**config.mk**
```make
export PLATFORM = asap7
export DESIGN_NAME = dca_lpixm_read_arbiter
export DESIGN_NICKNAME = d
export VERILOG_FILES = /design/src/rtl/dca_lpixm_read_arbiter.sv
export SDC_FILE = /design/constraint.sdc
export NUM_CORES = 1
export LEC_CHECK = 0
export BUFFER_PORTS_ARGS = -buffer_cell BUFx2_ASAP7_75t_R
export CAP_MARGIN = 20
export CORE_MARGIN = 1
export CORE_UTILIZATION = 40
export CORNER = TC
export DETAILED_ROUTE_END_ITERATION = 12
export GPL_ROUTABILITY_DRIVEN = 0
export PLACE_DENSITY_LB_ADDON = 0.1
export SKIP_CTS_REPAIR_TIMING = 1
export SLEW_MARGIN = 20
export SYNTH_ARGS = -nofsm -noshare
export SYNTH_HDL_FRONTEND = slang
export SYNTH_SLANG_ARGS = --single-unit
export TNS_END_PERCENT = 5
```
**constraint.sdc**
```tcl
# times in ps, capacitances in fF
create_clock -name clk -period 640 [get_ports clk]
set_input_delay 0 -clock clk [delete_from_list [all_inputs] [get_ports clk]]
set_output_delay 0 -clock clk [all_outputs]
set_load 2 [all_outputs]
```
**src/rtl/dca_lpixm_read_arbiter.sv**
```systemverilog
// Round-robin arbiter that shares one in-order LPIXM read channel among NUM_REQ load requesters.
// An order FIFO records each grant so in-order responses are steered back to their issuer.
module dca_lpixm_read_arbiter #(
    parameter int NUM_REQ     = 4,
    parameter int BW_ADDR     = 32,
    parameter int BW_DATA     = 32,
    parameter int ORDER_DEPTH = 4,
    localparam int BW_IDX     = (NUM_REQ > 1) ? $clog2(NUM_REQ) : 1,
    localparam int BW_CNT     = $clog2(ORDER_DEPTH + 1)
) (
    input  logic                       clk,
    input  logic                       rst,
    input  logic                       clear,
    input  logic [NUM_REQ-1:0]         req_valid,
    input  logic [NUM_REQ*BW_ADDR-1:0] req_addr,
    output logic [NUM_REQ-1:0]         req_ready,
    output logic [NUM_REQ-1:0]         rsp_valid,
    input  logic [NUM_REQ-1:0]         rsp_ready,
    output logic [BW_DATA-1:0]         rsp_data,
    output logic                       m_req_valid,
    input  logic                       m_req_ready,
    output logic [BW_ADDR-1:0]         m_req_addr,
    input  logic                       m_rsp_valid,
    output logic                       m_rsp_ready,
    input  logic [BW_DATA-1:0]         m_rsp_data,
    output logic [BW_CNT-1:0]          outstanding,
    output logic                       busy
);

    localparam int BW_PTR = (ORDER_DEPTH > 1) ? $clog2(ORDER_DEPTH) : 1;
    localparam logic [BW_IDX-1:0] LAST_IDX = BW_IDX'(NUM_REQ - 1);
    localparam logic [BW_PTR-1:0] PTR_MAX  = BW_PTR'(ORDER_DEPTH - 1);
    localparam logic [BW_CNT-1:0] CNT_MAX  = BW_CNT'(ORDER_DEPTH);

    logic               m_req_valid_q, m_req_valid_d;
    logic [BW_ADDR-1:0] m_req_addr_q, m_req_addr_d;
    logic [BW_IDX-1:0]  last_grant_q, last_grant_d;
    logic [BW_PTR-1:0]  wr_ptr_q, wr_ptr_d;
    logic [BW_PTR-1:0]  rd_ptr_q, rd_ptr_d;
    logic [BW_CNT-1:0]  count_q, count_d;
    logic [BW_IDX-1:0]  order_mem [ORDER_DEPTH];

    logic              slot_free;
    logic              fifo_empty;
    logic              clear_en;
    logic              capture;
    logic              pop;
    logic              grant_found;
    logic [BW_IDX-1:0] grant_idx;
    logic [BW_IDX-1:0] cand_idx;
    logic [BW_IDX-1:0] head_idx;

    assign busy        = m_req_valid_q | (count_q != '0);
    assign slot_free   = ~m_req_valid_q | m_req_ready;
    assign fifo_empty  = (count_q == '0);
    assign clear_en    = clear & ~busy;
    // No acknowledge while in reset or flushing: neither cycle could record the grant.
    assign capture     = ~rst & ~clear_en & slot_free & grant_found & (count_q < CNT_MAX);
    assign head_idx    = order_mem[rd_ptr_q];
    assign pop         = m_rsp_valid & m_rsp_ready;

    assign m_req_valid = m_req_valid_q;
    assign m_req_addr  = m_req_addr_q;
    assign rsp_data    = m_rsp_data;
    assign outstanding = count_q;

    always_comb begin
        // NOTE: every combinationally assigned signal gets a default first, so no path infers a latch.
        grant_found = 1'b0;
        grant_idx   = '0;
        cand_idx    = '0;
        for (int k = 1; k <= NUM_REQ; k++) begin
            cand_idx = BW_IDX'((int'(last_grant_q) + k) % NUM_REQ);
            if (!grant_found && req_valid[cand_idx]) begin
                grant_found = 1'b1;
                grant_idx   = cand_idx;
            end
        end
    end

    always_comb begin
        req_ready = '0;
        if (capture) begin
            req_ready[grant_idx] = 1'b1;
        end
    end

    // Response steering depends only on FIFO state, never on the request side.
    always_comb begin
        rsp_valid   = '0;
        m_rsp_ready = 1'b0;
        if (!fifo_empty) begin
            rsp_valid[head_idx] = m_rsp_valid;
            m_rsp_ready         = rsp_ready[head_idx];
        end
    end

    always_comb begin
        m_req_valid_d = m_req_valid_q;
        m_req_addr_d  = m_req_addr_q;
        last_grant_d  = last_grant_q;
        wr_ptr_d      = wr_ptr_q;
        rd_ptr_d      = rd_ptr_q;
        count_d       = count_q;

        if (slot_free) begin
            m_req_valid_d = capture;
        end
        if (capture) begin
            m_req_addr_d = req_addr[grant_idx*BW_ADDR +: BW_ADDR];
            last_grant_d = grant_idx;
            wr_ptr_d     = (wr_ptr_q == PTR_MAX) ? '0 : wr_ptr_q + 1'b1;
        end
        if (pop) begin
            rd_ptr_d = (rd_ptr_q == PTR_MAX) ? '0 : rd_ptr_q + 1'b1;
        end
        case ({capture, pop})
            2'b10:   count_d = count_q + 1'b1;
            2'b01:   count_d = count_q - 1'b1;
            default: count_d = count_q;
        endcase

        if (clear_en) begin
            last_grant_d = LAST_IDX;
            wr_ptr_d     = '0;
            rd_ptr_d     = '0;
            count_d      = '0;
        end
    end

    // NOTE: flops use non-blocking assignments so every register samples pre-edge values.
    always_ff @(posedge clk or posedge rst) begin
        if (rst) begin
            m_req_valid_q <= 1'b0;
            m_req_addr_q  <= '0;
            last_grant_q  <= LAST_IDX;
            wr_ptr_q      <= '0;
            rd_ptr_q      <= '0;
            count_q       <= '0;
        end else begin
            m_req_valid_q <= m_req_valid_d;
            m_req_addr_q  <= m_req_addr_d;
            last_grant_q  <= last_grant_d;
            wr_ptr_q      <= wr_ptr_d;
            rd_ptr_q      <= rd_ptr_d;
            count_q       <= count_d;
        end
    end

    // NOTE: order storage is not reset; an entry is only read once count_q marks it valid.
    always_ff @(posedge clk) begin
        if (capture) begin
            order_mem[wr_ptr_q] <= grant_idx;
        end
    end

endmodule

```
Word-level counts from Yosys, hierarchy flattened
Memories as Yosys holds them, arrays and structs flattened.
Cells that the tools add are included.
- memories kept: 1
- flip-flop bits (word level): 42
- word-level logic and storage cells: 92
- memory bits (read-only): 0
- bits of input ports: 173
- latch bits: 0
- RAM bits: 8
- output and inout bits: 78
- shifts and indexed selects: 1
- mux-type cells: 37
- div/mod/pow operators: 0
- reduce and logical (&&, ||, !) cells: 13
- magnitude comparators: 9
- multipliers: 0
- bitwise logic cells: 13
- $add $sub $neg: 8
- equal/unequal tests: 4
- memory list (name ; words ; width ; read ports ; clocked after Yosys merged registers in ; write ports ; RTL line ; RTL):
    order_mem ; 4 ; 2 ; 1 ; 0 ; 1 ; 41 ; logic [BW_IDX-1:0] order_mem [ORDER_DEPTH];
- operator list (operator ; number):
    indexed part select 128 x 8 -> 32 bit ; 1
    two-way mux 2 bit ; 12
    < comparator 2 x 3 -> 1 bit (second input constant) ; 6
    two-way mux 1 bit ; 14
    binary-select mux 1 bit (select 2 bit) ; 5
    adder 2 x 1 -> 2 bit (second input constant) ; 4
    two-way mux 4 bit ; 2
    AND 1 bit ; 6
    == test 2 bit (second input constant) ; 3
    one-hot mux 3 bit (2 select lines) ; 1
    nonzero test 3 bit ; 2
    logical AND 1 bit ; 5
    adder 2 bit (second input constant) ; 2
    AND 4 bit ; 1
    demux 1 bit (select 2 bit) ; 2
    >= comparator 2 x 1 -> 1 bit (second input constant) ; 2
    inverter 1 bit ; 4
    nonzero test 2 bit ; 2
    adder 3 x 1 -> 3 bit (second input constant) ; 1
    logical NOT 1 bit ; 3
    logical NOT 3 bit ; 1
    < comparator 3 bit (second input constant) ; 1
    two-way mux 3 bit ; 1
    subtractor 3 x 1 -> 3 bit (second input constant) ; 1
    other kinds (2) ; 3

Logic depth before layout (Yosys ltp)
Gate-level depths: netlist (run 1).
- word-level depth: 18
- mapped depth: 9
- depth with buffers taken out: 7

Worst setup path before layout (run 1)
OpenSTA, ideal clock, no wires.
- kind: input port to flip-flop
- start point: input rst
- end point: register m_req_addr_q[10], in the netlist m_req_addr[10]
- required time: 621.2 ps
- buffers on the path: 2
- arrival time: 331.2 ps
- setup slack: 290.0 ps
- library setup time: 18.8 ps
- cell stages on the path: 6
- path through: INVx1 > AND4x2 > AND2x2 > BUFx2 > BUFx2 > AO21x2
- longest elaborated chain between the ends: 5
- ends and longest elaborated chain (what ; RTL line ; RTL):
    start, declared ; 12 ; input logic rst,
    inverter 1 bit ; 58 ; assign capture = ~rst & ~clear_en & slot_free & grant_found & (count_q < CNT_MAX);
    AND 1 bit (4 in a row) ; 58 ;
    end signal, assigned ; 142 ; m_req_addr_q <= m_req_addr_d;
    end, declared ; 36 ; logic [BW_ADDR-1:0] m_req_addr_q, m_req_addr_d;
No other way between the ends.
A chain may end at the register's enable or synchronous reset.

Final worst setup path (run 1)
- start point: register last_grant_q[1]
- end point: register m_req_addr_q[27], in the netlist m_req_addr[27]
- longest elaborated chain between the ends: 15
- elaborated cells between the ends (all ways): 29
- those cells by class: 4 x add/sub; 1 x shift; 16 x mux; 2 x bitwise; 6 x reduce/logical
- ends and longest elaborated chain (what ; RTL line ; RTL):
    start, declared ; 37 ; logic [BW_IDX-1:0] last_grant_q, last_grant_d;
    start signal, assigned ; 143 ; last_grant_q <= last_grant_d;
    branches (longest 15 deep; another with adder 2 x 1 -> 2 bit) ; -- ;
Several ways; the timed one is not identified. The select of a mux whose other input is x is not followed.

==> reports/metrics.yaml, run 1 <==
ir_drop_mv: 2.08
end_kind: "register"
n_antenna_cell: 0
dp_slack_ps: 252
maxSlewHeadroom_pct: 49.9
yosysUniqueCellTypes: 39
yosys.area_share.simple_pct: 22.0
pwr-share-clk_pct: 7.0
cts-root-buf: "BUFx4"
start_util_pct: 41.1
worst_clock_skew_ps: 3.82
die_height_microns: 13.6
ys_ff_latch: 50
layout_commonest_cell: "BUFx2"
swShare_pct: 38.7
syn_area_sq_um: 53.6
hold_violations: 0
critPathKind: "reg -> reg"
cp_data_required_time_ps: 685
clk_latency_ps: 59
cpMaxStageDelayCell: "DFFASRHQNx1"
final_cell_mix: "BUFx2 (288), AND2x2 (74), AO21x1 (65)"
p_per_area_nw_per_um2: 9350
firstDrtPassIters: 4
synth_cells: 426
fillers: 748
power_frac_comb_pct: 67.6
wl_per_cell_microns: 1.91
drc_errors: 0
final.setup.worst_slack_ps: 228
switchingPower_uw: 273
first_global_vias: 4539
tns_ps: 0
min_path_cells: 0
seq_power_share_pct: 25.5
ys.warnings.count: 1
arrival_ps: 457
finalNetCount: 884
io_buffers: 186
dp_hpwl_microns: 1090
grt_pass1_wl_microns: 2160
fin_crit_sh_pct: 64.4
maxSlewViolCount: 0
ios: 251
period_needed_ps: 412
vias_per_cell: 6.31
synthXorXnorAreaFrac_pct: 1.25
critical_path_peak_fanout: 23
clkTransAtPathRegs_ps: 26
area_growth_pct: 40.8
synth-seq-area-share_pct: 34.0
setup_viol: 0
fmax_mhz: 2430
grt_max_degree: 44
clock-sinks: 50
synth_compound_area_share_pct: 29.4
die_w_microns: 13.6
cts_max_path_buffers: 2
tightestPinTransition_ps: 160
totalWireLength_microns: 1520
rr_worst_depth: 10
synth_comb_area_leader: "compound AO/OA/AOI/OAI gates"
holdWs_ps: 0.0411
rows: 42
path_cells: "INVx3 -> AND3x1 -> OR3x1 -> NAND2x1 -> BUFx3 -> AO21x1 -> AO222x2 -> BUFx2 -> AO21x1 -> BUFx2"
cts_buffers: 5
hp-class: "in -> out"
gr-usage-all-layers_pct: 9.29
core_sq_um: 130
critPathMaxStageDelay_ps: 79
drt_iter0_markers: 131
avgSynthCellArea_sq_um: 0.126
num_vias: 5021
drive_above_1_share_pct: 63.1
crit_path_start_kind: "register"
outcome: "completed"
power_leakage_uw: 0.0571
cap_violations: 0
h-tree-depth: 2
overflow: 0
cts_tree: "built"
dieArea_sq_um: 184
synth_fa_ha_area_share_pct: 0
rsz0062_at_grt: "false"
power.internal_uw: 432
drtAntennaViolNets: 0
[layout make-up]
| cell class | instances | area [sq um] | share of cell area (%) |
|---|---|---|---|
| clock buffers | 7 | 0.714 | 0.946 |
| multi-input cells | 266 | 28.2 | 37.4 |
| inverters | 53 | 2.39 | 3.17 |
| clock inverters | 1 | 0.0729 | 0.0966 |
| flip-flops and latches | 50 | 18.3 | 24.2 |
| well taps | 84 | 2.45 | 3.24 |
| tie cells | 42 | 1.84 | 2.43 |
| repair buffers | 293 | 21.5 | 28.5 |
[path summary, 6_finish.rpt]
path / slack [ps] / startpoint / end
min reg2reg: 68 / order_mem[3][1] / order_mem[3][1]
max: 228 / last_grant_q[1] / m_req_addr[27]
min in group asynchronous: 12 / rst / m_req_addr[3]
max reg2reg: 228 / last_grant_q[1] / m_req_addr[27]
max in group asynchronous: 562 / rst / last_grant_q[0]
min: 0.04 / m_rsp_data[1] / rsp_data[1]
[Yosys cell counts, drive strengths merged]
cell | count | area share, %
AOI211 | 2 | 0.65
AO222 | 32 | 10
INV | 53 | 4.4
XNOR2 | 4 | 1.3
AO21 | 76 | 13
TIEHI | 1 | 0.082
AO221 | 1 | 0.30
OAI21 | 2 | 0.44
AO211 | 2 | 0.87
NOR2 | 10 | 1.6
AND2 | 77 | 13
OA21 | 8 | 1.5
AOI21 | 2 | 0.44
AND3 | 17 | 3.0
OR4 | 2 | 0.38
OR2 | 4 | 0.65
NAND2 | 15 | 2.6
OR3 | 4 | 0.65
AOI221 | 1 | 0.38
OA211 | 2 | 0.44
DFFHQN | 8 | 4.4
DFFASRHQN | 42 | 30
BUF | 56 | 8.8
OAI22 | 1 | 0.27
OA31 | 1 | 0.41
AND4 | 1 | 0.22
AOI22 | 2 | 0.54
[power groups by stage]
stage	clock network (uW)	logic, uW	registers, uW
6_report	49.1	477	180
2_1_floorplan	0	366	177
4_1_cts	50.3	430	180
3_5_place_dp	0	428	183
5_1_grt	53.0	500	183
3_3_place_gp	0	427	183
[cell families after synthesis]
logic type             count (synthesis)
buffers and inverters                109
flip-flops                            50
AND/OR/NAND/NOR                      130
other                                  1
AO/OA/AOI/OAI                        132
XOR/XNOR                               4
[metrics by stage]
step                util (%)  total power (uW)  instance area (sq um)  cells
CTS                     52.0               660                   67.8    692
global route            57.9               735                   75.5    796
detailed placement      51.4               611                   67.0    684
finish                  57.9               706                   75.5    796
global placement        51.4               609                   67.0    684
floorplan                  -               543                   55.4    467
[state kept, by name (all words and copies together), names as in the netlist]
signal,flops
m_req_addr,32
rd_ptr_q,2
outstanding,3
last_grant_q,2
wr_ptr_q,2
m_req_valid,1
order_mem,8
[critical path: cells and delay by family (launching register included)]
kind	cells	cell delay, ps
AOI/OAI and AO/OA	3	73
buffers and inverters	4	113
DFF	1	79
and+or+nand+nor	3	120
[routing by layer]
layer,GRT usage (%),up-vias,wire length (microns)
M3,17.9,361,715
M5,3.74,6,99
M4,4.26,155,186
M2,19.7,2538,519
M7,0,-,0
M1,-,1961,-
M6,0.140,0,0
Note: power is estimated with default switching activity, not from simulation.
==> run 2, diff against run 1 <==
==> constraint.sdc (replaced) <==
# times in ps, capacitances in fF
create_clock -name clk -period 340 [get_ports clk]
set_input_delay 0 -clock clk [delete_from_list [all_inputs] [get_ports clk]]
set_output_delay 0 -clock clk [all_outputs]
set_load 2 [all_outputs]
==> run 2 against run 1 <==
The flow now finishes with violations (negative hold slack). Clock power is 110% higher. Sequential power increased by 85%. Critical endpoint is now req_ready[1]. Design area rose by 2.2%. Setup slack got worse by 220 ps. Register-to-register slack worse by 210 ps. Power rose by 89%. Die area is the same. Critical path type is now reg -> out. Sequential cell count stayed put. Clock-buffer cell count is 1 higher.
==> reports/metrics.yaml, run 2 (synthesized netlist as in run 1, its figures left out) <==
outcome: "finished with violations"
violations: "negative hold slack"
rr_worst_depth: 8  # -2
grt_pass1_wl_microns: 2120  # -1.9%
final.setup.worst_slack_ps: 10.2  # -218 ps
power_frac_comb_pct: 67.2  # -0.4 points
crit_path_start_kind: "register"
totalWireLength_microns: 1510  # -0.66%
fin_crit_sh_pct: 97.0
rows: 42  # unchanged
swShare_pct: 38.1  # -0.62 points
cap_violations: 0  # unchanged
dp_slack_ps: 21.6  # -230 ps
p_per_area_nw_per_um2: 17300  # +85%
arrival_ps: 330  # -128 ps
first_global_vias: 4454  # -1.9%
ios: 251  # unchanged
wl_per_cell_microns: 1.87  # -2.4%
placed_cell_area_sq_um: 68.0  # +1.5%
critPathKind: "reg -> out"
dieArea_sq_um: 184  # unchanged
maxSlewHeadroom_pct: 50.2  # +0.35 points
pwr-share-clk_pct: 7.8  # +0.8 points
cts-root-buf: "BUFx4"
clkTransAtPathRegs_ps: 28  # +2 ps
io_buffers: 186  # unchanged
maxSlewViolCount: 0  # unchanged
clock-sinks: 50  # unchanged
wl_m4_microns: 202  # +8.6%
hold_violations: 6  # +6
drive_above_1_share_pct: 63.9  # +0.85 points
worst_clock_skew_ps: 3.69  # -0.124 ps
dp_hpwl_microns: 1140  # +4.6%
tns_ps: 0  # unchanged
wl_m2_microns: 498  # -4.0%
gr-usage-all-layers_pct: 9.16  # -0.13 points
rr_endpoint: "m_req_addr[19]"
fin_area_sq_um: 77.1  # +2.2%
largest_register_ffs: 32  # unchanged
seq_power_share_pct: 25.0  # -0.5 points
area_growth_pct: 43.8
switchingPower_uw: 509  # +86%
h-tree-depth: 2  # unchanged
power.internal_uw: 827  # +91%
drtAntennaViolNets: 0  # unchanged
layout_commonest_cell: "BUFx2"
hp-class: "in -> async"
drt_iter0_markers: 152  # +16%
core_sq_um: 130  # unchanged
holdWs_ps: -9.83  # -9.87 ps
rrSetupSlack_ps: 15  # -213 ps
period_needed_ps: 330
critical_path_peak_fanout: 27  # +17%
power_leakage_uw: 0.0594  # +3.9%
die_w_microns: 13.6  # unchanged
end_kind: "output port"
cts_tree: "built"
final_cell_mix: "BUFx2 (286), AND2x2 (74), AO21x1 (65)"
finalNetCount: 898  # +1.6%
cp_data_required_time_ps: 340  # -345 ps
tightestPinTransition_ps: 159  # -1.13 ps
cts_buffers: 5  # unchanged
vias_per_cell: 6.33  # +0.40%
firstDrtPassIters: 4  # unchanged
setup_viol: 0  # unchanged
ir_drop_mv: 4.56  # +120%
n_antenna_cell: 0  # unchanged
start_util_pct: 41.1  # unchanged
regToRegStartpoint: "last_grant_q[1]"
cts_max_path_buffers: 2  # unchanged
num_vias: 5130  # +2.2%
fmax_mhz: 3030
clk_latency_ps: 59  # about the same
grt_max_degree: 43  # -2.3%
rsz0062_at_grt: "false"
drc_errors: 0  # unchanged
route.m3.wl_microns: 688  # -3.8%
overflow: 0  # unchanged
die_height_microns: 13.6  # unchanged
==> run 2: power groups by stage <==
stage                     registers [uW]  logic, uW  clock network, uW
after global routing                 338        939                111
after detailed placement             340        826                  0
final                                333        898                104
after global placement               340        821                  0
after floorplan                      333        689                  0
after CTS                            334        828                106
==> run 2: worst max-delay path by stage <==
stage / slack, ps / to / from / depth (start not counted)
after floorplan: 35 / outstanding[1] / rd_ptr_q[1] / 7
after global placement: 25 / m_req_addr[31] / last_grant_q[1] / 8
after detailed placement: 22 / outstanding[1] / rd_ptr_q[0] / 7
after CTS: -22 / req_ready[1] / outstanding[0] / 7
after global routing: 1 / req_ready[1] / outstanding[2] / 7
final: 10 / req_ready[1] / outstanding[2] / 7
==> run 2: area by class of cell <==
cell class	count	area (sq um)
Clock buffer	8	0.933
Tie cell	42	1.84
Timing Repair Buffer	307	22.9
Fill cell	760	53.3
Multi-Input combinational cell	266	28.3
Sequential cell	50	18.3
Inverter	53	2.41
Tap cell	84	2.45
==> run 2: critical path: stages, from the launching register on <==
cell	delay (ps)
DFFASRHQNx1	75
AND3x4	40
AND3x4	31
INVx2	14
AND2x2	30
BUFx12f	24
AND3x1	29
BUFx2	22
==> run 2: through the flow <==
step | instances | hold slack (ps) | util [%] | power (uW)
after floorplan | 467 | 14.0 | - | 1020
after global placement | 695 | 0.0412 | 52.1 | 1160
after detailed placement | 695 | 0.0412 | 52.1 | 1170
after CTS | 703 | -37.2 | 52.9 | 1270
after global routing | 810 | -0.646 | 59.1 | 1390
final | 810 | -9.83 | 59.1 | 1340
==> run 2: layer usage <==
layer | track usage, % | vias up
M1 | - | 1988
M6 | 0.0701 | 0
M3 | 17.2 | 376
M5 | 4.64 | 2
M2 | 18.8 | 2602
M7 | 0 | -
M4 | 4.68 | 162
